### config.mk
export PLATFORM = asap7
export DESIGN_NAME = uart_tx
export DESIGN_NICKNAME = d
export VERILOG_FILES = /design/src/rtl/uart_tx.sv
export SDC_FILE = /design/constraint.sdc
export NUM_CORES = 1
export LEC_CHECK = 0
export BUFFER_PORTS_ARGS = -buffer_cell BUFx2_ASAP7_75t_R
export CAP_MARGIN = 25
export CORE_MARGIN = 3
export CORE_UTILIZATION = 35
export CORNER = TC
export CTS_CLUSTER_DIAMETER = 40
export DETAILED_ROUTE_END_ITERATION = 7
export GPL_ROUTABILITY_DRIVEN = 0
export SETUP_SLACK_MARGIN = 30.0
export SLEW_MARGIN = 20
export SYNTH_ARGS = -nofsm -noshare
export SYNTH_HDL_FRONTEND = slang
export SYNTH_SLANG_ARGS = --single-unit
### constraint.sdc
# times in ps, capacitances in fF
create_clock -name clk -period 390 [get_ports clk]
set_input_delay 39 -clock clk [delete_from_list [all_inputs] [get_ports clk]]
set_output_delay 39 -clock clk [all_outputs]
set_load 2 [all_outputs]
### src/rtl/uart_tx.sv
// uart_tx: 8N1 UART transmitter with a CLKS_PER_BIT baud timer.
// Defining UART_TX_PARITY_EN inserts an even-parity bit between the data
// bits and the stop bit. The port list is the same in both builds.
module uart_tx #(
  parameter int unsigned CLKS_PER_BIT = 5208
) (
  input  logic       clk,
  input  logic       tx_arst,
  input  logic       tx_en,
  input  logic       tx_start,
  input  logic [7:0] data_in,
  output logic       tx,
  output logic       busy,
  output logic       done
);

  typedef enum logic [2:0] {
    IDLE,
    START,
    DATA,
`ifdef UART_TX_PARITY_EN
    PARITY,
`endif
    STOP
  } state_t;

  // The last count of a bit period. The count one before it is used to
  // raise done, so that done is already high during the last STOP cycle.
  localparam logic [15:0] BAUD_LAST = 16'(CLKS_PER_BIT - 1);
  localparam logic [15:0] DONE_AT   = 16'(CLKS_PER_BIT - 2);

  state_t      state, state_next;
  logic [15:0] baud_cnt, baud_next;
  logic [2:0]  bit_idx, idx_next;
  logic [7:0]  shift_reg, shift_next;
  logic        tx_next, busy_next, done_next;
  logic        bit_end;
`ifdef UART_TX_PARITY_EN
  logic        parity_bit, parity_next;
`endif

  assign bit_end = (baud_cnt == BAUD_LAST);

  // Next-state and next-output decode. tx, busy and done are computed one
  // cycle ahead here, so the flops below drive the ports directly.
  always_comb begin
    // NOTE: every signal written in this block gets a default first. If
    // some branch left one unassigned, a latch would be inferred.
    state_next  = state;
    baud_next   = bit_end ? 16'd0 : baud_cnt + 16'd1;
    idx_next    = bit_idx;
    shift_next  = shift_reg;
    tx_next     = tx;
    busy_next   = busy;
    done_next   = 1'b0;
`ifdef UART_TX_PARITY_EN
    parity_next = parity_bit;
`endif

    case (state)
      IDLE: begin
        baud_next = 16'd0;
        tx_next   = 1'b1;
        busy_next = 1'b0;
        if (tx_en && tx_start) begin
          state_next  = START;
          shift_next  = data_in;
          idx_next    = 3'd0;
          tx_next     = 1'b0;
          busy_next   = 1'b1;
`ifdef UART_TX_PARITY_EN
          parity_next = ^data_in;
`endif
        end
      end

      START: begin
        if (bit_end) begin
          state_next = DATA;
          tx_next    = shift_reg[0];
        end
      end

      DATA: begin
        if (bit_end) begin
          if (bit_idx == 3'd7) begin
`ifdef UART_TX_PARITY_EN
            state_next = PARITY;
            tx_next    = parity_bit;
`else
            state_next = STOP;
            tx_next    = 1'b1;
`endif
          end else begin
            // The bit now on the line is shift_reg[0]. Shift right and put
            // the next bit on the line.
            idx_next   = bit_idx + 3'd1;
            shift_next = {1'b0, shift_reg[7:1]};
            tx_next    = shift_reg[1];
          end
        end
      end

`ifdef UART_TX_PARITY_EN
      PARITY: begin
        if (bit_end) begin
          state_next = STOP;
          tx_next    = 1'b1;
        end
      end
`endif

      STOP: begin
        done_next = (baud_cnt == DONE_AT);
        if (bit_end) begin
          state_next = IDLE;
          busy_next  = 1'b0;
        end
      end

      default: begin
        state_next = IDLE;
        tx_next    = 1'b1;
        busy_next  = 1'b0;
      end
    endcase
  end

  // State, datapath and output registers. Reset clears all of them at once.
  always_ff @(posedge clk or posedge tx_arst) begin
    if (tx_arst) begin
      // NOTE: the shift register is cleared on reset like the control
      // flops, so that nothing from an aborted frame survives reset.
      state      <= IDLE;
      baud_cnt   <= 16'd0;
      bit_idx    <= 3'd0;
      shift_reg  <= 8'd0;
      tx         <= 1'b1;
      busy       <= 1'b0;
      done       <= 1'b0;
`ifdef UART_TX_PARITY_EN
      parity_bit <= 1'b0;
`endif
    end else begin
      // NOTE: use non-blocking assignments here. Every flop then samples
      // the values from before this edge, so the order of lines does not
      // matter.
      state      <= state_next;
      baud_cnt   <= baud_next;
      bit_idx    <= idx_next;
      shift_reg  <= shift_next;
      tx         <= tx_next;
      busy       <= busy_next;
      done       <= done_next;
`ifdef UART_TX_PARITY_EN
      parity_bit <= parity_next;
`endif
    end
  end

endmodule

==> results of run 1 <==
-- synth_stat cells, drive strengths merged --
| cell | count | share of area [%] |
|---|---|---|
| OR2 | 4 | 1.5 |
| AND4 | 5 | 2.1 |
| AOI211 | 1 | 0.73 |
| BUF | 5 | 1.5 |
| OR4 | 2 | 0.85 |
| XNOR2 | 1 | 0.66 |
| MAJ | 1 | 0.54 |
| NAND2 | 21 | 7.6 |
| OR3 | 6 | 2.2 |
| AO22 | 1 | 0.54 |
| AND3 | 16 | 5.8 |
| OAI21 | 2 | 0.97 |
| OA211 | 7 | 3.4 |
| TIEHI | 1 | 0.18 |
| OR5 | 2 | 0.97 |
| AOI22 | 8 | 4.8 |
| DFFASRHQN | 32 | 50 |
| AND5 | 1 | 0.48 |
| INV | 17 | 3.1 |
| AO32 | 2 | 0.97 |
| XOR2 | 4 | 2.7 |
| AND2 | 11 | 4.0 |
| OA22 | 1 | 0.60 |
| AO21 | 8 | 2.9 |
| NOR2 | 2 | 0.73 |
-- worst max-delay path, delay by kind of cell, from the launching register on --
family,cells,cell delay (ps)
AND/OR/NAND/NOR,5,231
XOR/XNOR,1,35
flip-flops,1,68
-- final cells by class --
cell class	count	area, um^2	share of cell area, %
sequential	32	12.1	41.3
tie	32	1.40	4.77
clock buffer	7	0.642	2.19
multi-input combinational	106	10.8	37.0
tap	58	1.69	5.76
inverter	17	0.744	2.53
timing repair buffer	24	1.90	6.46
-- per-layer routing --
| metal | routed length (um) | vias to the layer above |
|---|---|---|
| M7 | 0 | - |
| M6 | 0 | 0 |
| M5 | 23 | 0 |
| M4 | 37 | 12 |
| M3 | 185 | 59 |
| M2 | 186 | 858 |
| M1 | - | 638 |
-- worst paths after layout --
kind,slack [ps],end
max,38,baud_cnt[15]
min,6,shift_reg[7]
max reg2reg,38,baud_cnt[15]
min reg2reg,54,shift_reg[4]
max in group asynchronous,285,state[0]
min in group asynchronous,15,baud_cnt[4]
-- cells by family (layout without fill, tap and decap cells) --
kind of cell	after synthesis	count (layout)	synth area share, %
xor gates and xnor gates	5	5	3.32
AOI/OAI and AO/OA	30	30	14.9
DFF	32	32	50.3
buffers and inverters	22	48	4.59
other	1	32	0.181
and+or+nand+nor	70	70	26.2
adders and majority gates	1	1	0.544
-- where the power goes --
group          internal (mW)  leakage [nW]  switching (mW)
registers             0.0639          5.33       0.0000740
logic                0.00230          17.0         0.00513
clock network         0.0263         0.716          0.0301
total                 0.0925          23.0          0.0354
-- repair_timing --
item | 4_1_cts | 5_1_grt
endpoints found under the setup margin | 1 | 1
setup buffers | 1 | 1
hold buffers | 0 | 0
resized for setup | 0 | 0
==> metrics.md, run 1 <==
| Metric | Value |
|---|---|
| Die H | `14.3 um` |
| Vias per Instance | `5.68` |
| First-pass DRT Iterations | `3` |
| WL final | `around 430 um` |
| DR iter-0 viols | `between 40 and 50` |
| Worst-Margin Slew | `135 ps` |
| H-tree Lvls | `2` |
| Max-cap violation count | `0` |
| Row Count | `29` |
| Core Util, Final | `between 40% and 50%` |
| Clk_skew | `~4.4 ps` |
| Worst-case reg-to-reg path depth | `6` |
| Antenna diodes | `0` |
| DRT antenna net count | `0` |
| Initial Util | `37.3%` |
| CP Max Fanout | `5` |
| WL per Instance | `1.57 um` |
| Final nets | `230` |
| Syn Area/Cell | `0.150 um^2` |
| Chip Width | `14.3 um` |
| GR Util M4 | `under 10%` |
| Clock-pin slew on the worst setup and hold paths | `29 ps` |
| Type of the worst setup path | `register to register` |
| Final setup vio count | `0` |
| Clock Latency Late Sink | `50 ps` |
| Crit path DAT | `386 ps` |
| Post-DP Area | `between 20 and 30 um^2` |
| Crit path from | `baud_cnt[3]` |
| Mapped Area | `around 24 um^2` |
| Power per cell area | `4360 nW/um^2` |
| Max IR drop VDD | `1.59 mV` |
| CTS Buffer Depth | `2` |
| CORE AREA | `64.7 um^2` |
| Vias | `1,567` |
| Final slew viol count | `0` |
| Status | `completed` |
| Crit-path cells | `OR5x1, OR5x1, OR4x1, OR4x1, XOR2x2, AND2x2` |
| Slowest-stage cell, CP | `DFFASRHQNx1` |
| TritonCTS clock tree | `built` |
| Root buffer cell | `BUFx2` |
| Synthesis-to-finish area growth | `21.6%` |
| I/O pins | `15` |
| CTS buffer count | `5` |
| Type of origin of the critical path | `register` |
| Rel. slew slack | `57.7%` |
| Setup slack at placement | `35.1 ps` |
| Non-filler cells, final | `276` |
| Seq cells post-synth | `32` |
| Sequential area share after synthesis | `50.3%` |
| Remaining DRCs | `0` |
| WHS | `between 6 and 7 ps` |
| Die area | `205 um^2` |
| F_max | `2840 MHz` |
| Final instance area | `just under 30 um^2` |
| Post-Syn Instances | `roughly 160` |
| DP HPWL | `between 300 and 400 um` |
| Vias in the first global route | `roughly 1,400` |
| Netlist cell types | `25` |
| Cells after DPL | `267` |
| CP required | `between 400 and 500 ps` |
| Share of layout cells above drive strength 1 | `about 28%` |
| Setup ws final | `approximately 38 ps` |
| Busiest grt layer | `M2` |
| Tmin final | `352 ps` |
| # port buffers | `14` |
| First-pass GRT wire length | `~750 um` |
| Worst setup EP type | `register` |
| Pin count of the biggest net entering global routing | `18` |
| Total Power | `128 uW` |
| Most frequent cells in the layout | `DFFASRHQNx1 (32), TIEHIx1 (32), NAND2x1 (21), BUFx2 (20), INVx1 (17)` |
| Final period utilization | `90.4%` |
| Number of flip-flops in the largest register | `16` |
| CTS Sinks | `32` |
| Fin Setup TNS | `0 ps` |
| Endpoints failing hold | `0` |
| RSZ-0062 raised after global routing | `false` |
| LEAKAGE | `23.0 nW` |
| Reg-to-reg startpoint | `baud_cnt[3]` |
| Gr ovfl total | `0` |
| Fillers | `approximately 360` |
| Yosys warns | `1` |
| CP max stage delay | `68 ps` |
| Total GRT Usage | `about 2.7%` |
| HP Start | `data_in[7]` |
| Hold depth | `2` |
| GRT M2 Usage | `~6.4%` |
| Worst Hold Class | `input port to register` |
| Global-route M3 utilization | `between 4 and 5%` |
Note: power is estimated with default switching activity, not from simulation.
==> inputs of run 2 (changes only) <==
CORE_ASPECT_RATIO = 2   (was not set)
==> metrics.md, run 2 (same netlist as run 1, synthesis figures left out) <==
| Metric | Value |
|---|---|
| Worst Hold Path EP | `shift_reg[7] (unchanged)` |
| Most frequent cells in the layout | `DFFASRHQNx1 (32), TIEHIx1 (32), NAND2x1 (21), INVx1 (17) (was DFFASRHQNx1 (32), TIEHIx1 (32), NAND2x1 (21), BUFx2 (20), INVx1 (17))` |
| Final instance area | `30.4 um^2 (was 29.3 um^2)` |
| Sw frac | `26.7% (was 27.7%)` |
| NetSw | `37.7 uW (was 35.4 uW)` |
| Share of layout cells above drive strength 1 | `28.2% (was 27.5%)` |
| Reg2reg end | `baud_cnt[15] (unchanged)` |
| Sequential power share | `45.6% (was 50.1%)` |
| CORE AREA | `66.1 um^2 (was 64.7 um^2)` |
| Combinational share of power | `5.3% (was 5.8%)` |
| Max-cap violation count | `0 (unchanged)` |
| Internal | `103 uW (was 92.5 uW)` |
| Gr ovfl total | `0 (unchanged)` |
| WHS | `4.39 ps (was 6.09 ps)` |
| Vias in the first global route | `1,590 (was 1,444)` |
| Clock network fraction of total power | `49.0% (was 44.1%)` |
| CP Max Fanout | `5 (unchanged)` |
| Chip Width | `11.9 um (was 14.3 um)` |
| Power per cell area | `4630 nW/um^2 (was 4360 nW/um^2)` |
| Crit path DAT | `388 ps (was 386 ps)` |
| Final period utilization | `89.7% (was 90.4%)` |
| Non-filler cells, final | `304 (was 276)` |
| Worst-Margin Slew | `169 ps (was 135 ps)` |
| Endpoints failing hold | `0 (unchanged)` |
| Final slew viol count | `0 (unchanged)` |
| Clock Latency Late Sink | `55 ps (was 50 ps)` |
| Setup slack at placement | `36.1 ps (was 35.1 ps)` |
| Final setup vio count | `0 (unchanged)` |
| Pin count of the biggest net entering global routing | `21 (was 18)` |
| Vias per Instance | `5.46 (was 5.68)` |
| WL final | `483 um (was 433 um)` |
| Worst-case reg-to-reg path depth | `6 (unchanged)` |
| Core Util, Final | `45.9% (was 45.4%)` |
| Rel. slew slack | `47.2% (was 57.7%)` |
| Status | `completed (unchanged)` |
| Setup ws final | `40.2 ps (was 37.5 ps)` |
| Root buffer cell | `BUFx4 (was BUFx2)` |
| First-pass GRT wire length | `766 um (was 746 um)` |
| DR iter-0 viols | `47 (was 49)` |
| F_max | `2860 MHz (was 2840 MHz)` |
| LEAKAGE | `23.5 nW (was 23.0 nW)` |
| HP Start | `data_in[7] (unchanged)` |
| Vias | `1,660 (was 1,567)` |
| CP required | `428 ps (was 423 ps)` |
| I/O pins | `15 (unchanged)` |
| Tmin final | `350 ps (was 352 ps)` |
| Synthesis-to-finish area growth | `25.9% (was 21.6%)` |
| Type of origin of the critical path | `register (unchanged)` |
| Antenna diodes | `0 (unchanged)` |
| Type of the worst setup path | `register to register (unchanged)` |
| H-tree Lvls | `2 (unchanged)` |
| Die area | `211 um^2 (was 205 um^2)` |
| Clk_skew | `3.24 ps (was 4.38 ps)` |
| Clock-pin slew on the worst setup and hold paths | `21 ps (was 29 ps)` |
| WL per Instance | `1.59 um (was 1.57 um)` |
| Max IR drop VDD | `3.40 mV (was 1.59 mV)` |
| Worst setup EP type | `register (unchanged)` |
| Die H | `17.7 um (was 14.3 um)` |
| CTS Sinks | `32 (unchanged)` |
| Number of flip-flops in the largest register | `16 (unchanged)` |
| Hold depth | `2 (unchanged)` |
| Number of gates resized after CTS | `0 (unchanged)` |
| Initial Util | `36.5% (was 37.3%)` |
| Total GRT Usage | `2.85% (was 2.74%)` |
| Post-DP Area | `29.3 um^2 (was 28.5 um^2)` |
| Fin Setup TNS | `0 ps (unchanged)` |
| CTS Buffer Depth | `2 (unchanged)` |
| CTS buffer count | `5 (unchanged)` |
| Cells after DPL | `293 (was 267)` |
| DP HPWL | `378 um (was 333 um)` |
| Reg-to-reg startpoint | `baud_cnt[3] (unchanged)` |
| Flop2flop setup slack | `40 ps (was 38 ps)` |
| RSZ-0062 raised after global routing | `false (unchanged)` |
| Remaining DRCs | `0 (unchanged)` |
| Final nets | `231 (was 230)` |
| Worst Hold Class | `input port to register (unchanged)` |
| DRT antenna net count | `0 (unchanged)` |
| TritonCTS clock tree | `built (unchanged)` |
| First-pass DRT Iterations | `3 (unchanged)` |
| # port buffers | `14 (unchanged)` |
| Total Power | `141 uW (was 128 uW)` |
| Row Count | `42 (was 29)` |
==> run 2: cell types whose count changed in the layout (fill, tap and decap cells not counted) <==
cell	previous run	this run
BUFx8	0	1
BUFx10	1	0
BUFx4	0	5
BUFx2	20	16
BUFx3	10	11
==> run 2: routing by layer <==
metal / vias to the layer above / share of wire, % / global-route usage [%] / wire, um
M2: 960 / 34 / 5.07 / 165
M6: 0 / 0 / 0 / 0
M1: 641 / - / - / -
M5: 0 / 4.8 / 1.40 / 23
M4: 12 / 3.7 / 0.926 / 18
M7: - / 0 / 0 / 0
M3: 47 / 57 / 6.32 / 275
==> run 2: final cells by class <==
cell class | count | area (um^2)
inverter | 17 | 0.744
tie | 32 | 1.40
sequential | 32 | 12.1
multi-input combinational | 106 | 10.8
tap | 84 | 2.45
fill | 378 | 35.8
clock buffer | 8 | 0.831
timing repair buffer | 25 | 1.98
==> run 2: how the worst max path moves through the flow <==
stage | startpoint | end | slack, ps | cells after the start
6_report | baud_cnt[3] | baud_cnt[15] | 40 | 6
5_1_grt | baud_cnt[2] | baud_cnt[15] | 34 | 6
4_1_cts | baud_cnt[2] | baud_cnt[15] | 32 | 6
3_5_place_dp | baud_cnt[2] | baud_cnt[15] | 36 | 6
3_3_place_gp | baud_cnt[2] | baud_cnt[15] | 39 | 6
2_1_floorplan | baud_cnt[0] | baud_cnt[15] | 22 | 6
==> run 2: power groups by stage <==
stage / sequential [mW] / clock (mW) / combinational (mW)
finish: 0.0643 / 0.0691 / 0.00751
global route: 0.0642 / 0.0738 / 0.00814
CTS: 0.0643 / 0.0707 / 0.00753
detailed placement: 0.0662 / 0 / 0.00751
global placement: 0.0662 / 0 / 0.00749
floorplan: 0.0662 / 0 / 0.00470
==> run 2: repair_timing <==
| item | in CTS | in global routing |
|---|---|---|
| setup endpoints to repair | 0 | 1 |
| hold endpoints to repair | 0 | 0 |
| hold buffers | 0 | 0 |
| setup buffers | 0 | 3 |
==> run 2: critical path: stages (launching register included) <==
cell	delay [ps]
DFFASRHQNx1	67
OR5x1	54
OR5x1	55
OR4x1	56
OR4x1	46
XOR2x2	35
AND2x2	19
==> inputs of run 3 (changes only) <==
CTS_CLUSTER_DIAMETER = 25   (was 40)
PLACE_DENSITY = 0.55   (was not set)
==> metrics.md, run 3 (same netlist as run 1, synthesis figures left out) <==
| Metric | Value |
|---|---|
| Die H | `17.7 um (unchanged)` |
| Worst Hold Class | `input port to register (unchanged)` |
| Vias per Instance | `5.53 (was 5.46)` |
| Reg-to-reg startpoint | `baud_cnt[2] (was baud_cnt[3])` |
| Status | `completed (unchanged)` |
| CTS Buffer Depth | `2 (unchanged)` |
| Share of layout cells above drive strength 1 | `27.9% (was 28.2%)` |
| Most frequent cells in the layout | `DFFASRHQNx1 (32), TIEHIx1 (32), NAND2x1 (21), INVx1 (17), AND3x1 (16) (was DFFASRHQNx1 (32), TIEHIx1 (32), NAND2x1 (21), INVx1 (17))` |
| Non-filler cells, final | `303 (was 304)` |
| NetSw | `36.3 uW (was 37.7 uW)` |
| WL per Instance | `1.65 um (was 1.59 um)` |
| Combinational share of power | `5.5% (was 5.3%)` |
| Crit path DAT | `391 ps (was 388 ps)` |
| Final setup vio count | `0 (unchanged)` |
| CP Max Fanout | `5 (unchanged)` |
| DRT antenna net count | `0 (unchanged)` |
| Chip Width | `11.9 um (unchanged)` |
| Max-cap violation count | `0 (unchanged)` |
| # port buffers | `14 (unchanged)` |
| Crit-path cells | `OR5x1, OR5x1, OR4x1, OR4x1, XOR2x2, AND2x2 (unchanged)` |
| Final nets | `231 (unchanged)` |
| Worst setup EP type | `register (unchanged)` |
| Die area | `211 um^2 (unchanged)` |
| RSZ-0062 raised after global routing | `false (unchanged)` |
| Root buffer cell | `BUFx4 (unchanged)` |
| Power per cell area | `4590 nW/um^2 (was 4630 nW/um^2)` |
| Antenna diodes | `0 (unchanged)` |
| Internal | `103 uW (about the same)` |
| H-tree Lvls | `2 (unchanged)` |
| F_max | `2830 MHz (was 2860 MHz)` |
| Final slew viol count | `0 (unchanged)` |
| DP HPWL | `391 um (was 378 um)` |
| CP max stage delay | `71 ps (was 67 ps)` |
| Sw frac | `26.1% (was 26.7%)` |
| Hold buffer count at CTS | `0 (unchanged)` |
| HP Start | `data_in[7] (unchanged)` |
| WP buf/inv | `0 (unchanged)` |
| Pin count of the biggest net entering global routing | `23 (was 21)` |
| Crit path max-delay family | `simple AND/OR/NAND/NOR gates (unchanged)` |
| Fillers | `350 (was 378)` |
| CORE AREA | `66.1 um^2 (unchanged)` |
| Rel. slew slack | `38.7% (was 47.2%)` |
| Number of flip-flops in the largest register | `16 (unchanged)` |
| Remaining DRCs | `0 (unchanged)` |
| Vias in the first global route | `1,581 (was 1,590)` |
| Sequential power share | `46.2% (was 45.6%)` |
| Type of the worst setup path | `register to register (unchanged)` |
| Clock-pin slew on the worst setup and hold paths | `20 ps (was 21 ps)` |
| LEAKAGE | `23.5 nW (unchanged)` |
| WL final | `500 um (was 483 um)` |
| CTS buffer count | `5 (unchanged)` |
| Clk_skew | `3.68 ps (was 3.24 ps)` |
| Crit path from | `baud_cnt[2] (was baud_cnt[3])` |
| I/O pins | `15 (unchanged)` |
| Row Count | `42 (unchanged)` |
| CTS Sinks | `32 (unchanged)` |
| TritonCTS clock tree | `built (unchanged)` |
| Clock Latency Late Sink | `54 ps (was 55 ps)` |
| First-pass DRT Iterations | `4 (was 3)` |
| Vias | `1,675 (was 1,660)` |
| Total GRT Usage | `2.92% (was 2.85%)` |
| Initial Util | `36.5% (unchanged)` |
| Gr ovfl total | `0 (unchanged)` |
| CP required | `428 ps (about the same)` |
| Final period utilization | `90.5% (was 89.7%)` |
| Worst-Margin Slew | `196 ps (was 169 ps)` |
| Fin Setup TNS | `0 ps (unchanged)` |
| Slowest-stage cell, CP | `DFFASRHQNx1 (unchanged)` |
| Cells after DPL | `293 (unchanged)` |
| First-pass GRT wire length | `782 um (was 766 um)` |
| Type of origin of the critical path | `register (unchanged)` |
| Number of gates resized after CTS | `0 (unchanged)` |
| Tmin final | `353 ps (was 350 ps)` |
| Clock network fraction of total power | `48.4% (was 49.0%)` |
| Synthesis-to-finish area growth | `25.7% (was 25.9%)` |
| Endpoints failing hold | `0 (unchanged)` |
| Max IR drop VDD | `3.81 mV (was 3.40 mV)` |
| DR iter-0 viols | `30 (was 47)` |
[run 3: cell types whose count changed in the layout (fill, tap and decap cells not counted)]
cell    change
BUFx2       -1
BUFx8       -1
BUFx10      +1
[run 3: power groups by stage]
| stage | clock (mW) | sequential, mW | combinational [mW] |
|---|---|---|---|
| 6_report | 0.0673 | 0.0643 | 0.00759 |
| 3_5_place_dp | 0 | 0.0662 | 0.00756 |
| 5_1_grt | 0.0732 | 0.0642 | 0.00821 |
| 4_1_cts | 0.0698 | 0.0643 | 0.00758 |
| 3_3_place_gp | 0 | 0.0662 | 0.00745 |
| 2_1_floorplan | 0 | 0.0662 | 0.00470 |
[run 3: what timing repair did]
item | 4_1_cts | 5_1_grt
endpoints found under the setup margin | 0 | 1
setup buffers | 0 | 3
hold endpoints to repair | 0 | 0
[run 3: final timing paths]
path                       slack, ps  depth (start not counted)            to
max                               37                          6  baud_cnt[15]
min                                5                          2  shift_reg[7]
max reg2reg                       37                          6  baud_cnt[15]
min reg2reg                       57                          1  shift_reg[3]
max in group asynchronous        270                          3   baud_cnt[2]
min in group asynchronous         25                          2  shift_reg[7]
[run 3: metrics by stage]
stage	hold WS [ps]	instance area [um^2]	util (%)	power, mW	setup slack [ps]
finish	5.40	30.3	45.9	0.139	37.2
floorplan	47.8	25.5	-	0.0709	21.6
detailed placement	56.5	29.3	44.3	0.0738	34.2
global route	2.34	30.3	45.9	0.146	31.8
CTS	3.67	30.1	45.5	0.142	32.0
global placement	55.6	29.3	44.3	0.0737	38.3
[run 3: cell type report]
cell class	instances	area (um^2)	share of cell area [%]
sequential	32	12.1	40.0
multi-input combinational	106	10.8	35.8
tap	84	2.45	8.07
tie	32	1.40	4.61
inverter	17	0.744	2.45
timing repair buffer	25	1.98	6.54
clock buffer	7	0.787	2.59
[run 3: per-layer routing]
layer,vias up,track usage [%],wire length [um]
M7,-,0,0
M4,14,0.965,25
M3,60,6.44,277
M6,0,0,0
M2,961,5.13,168
M5,0,1.53,29
M1,640,-,-
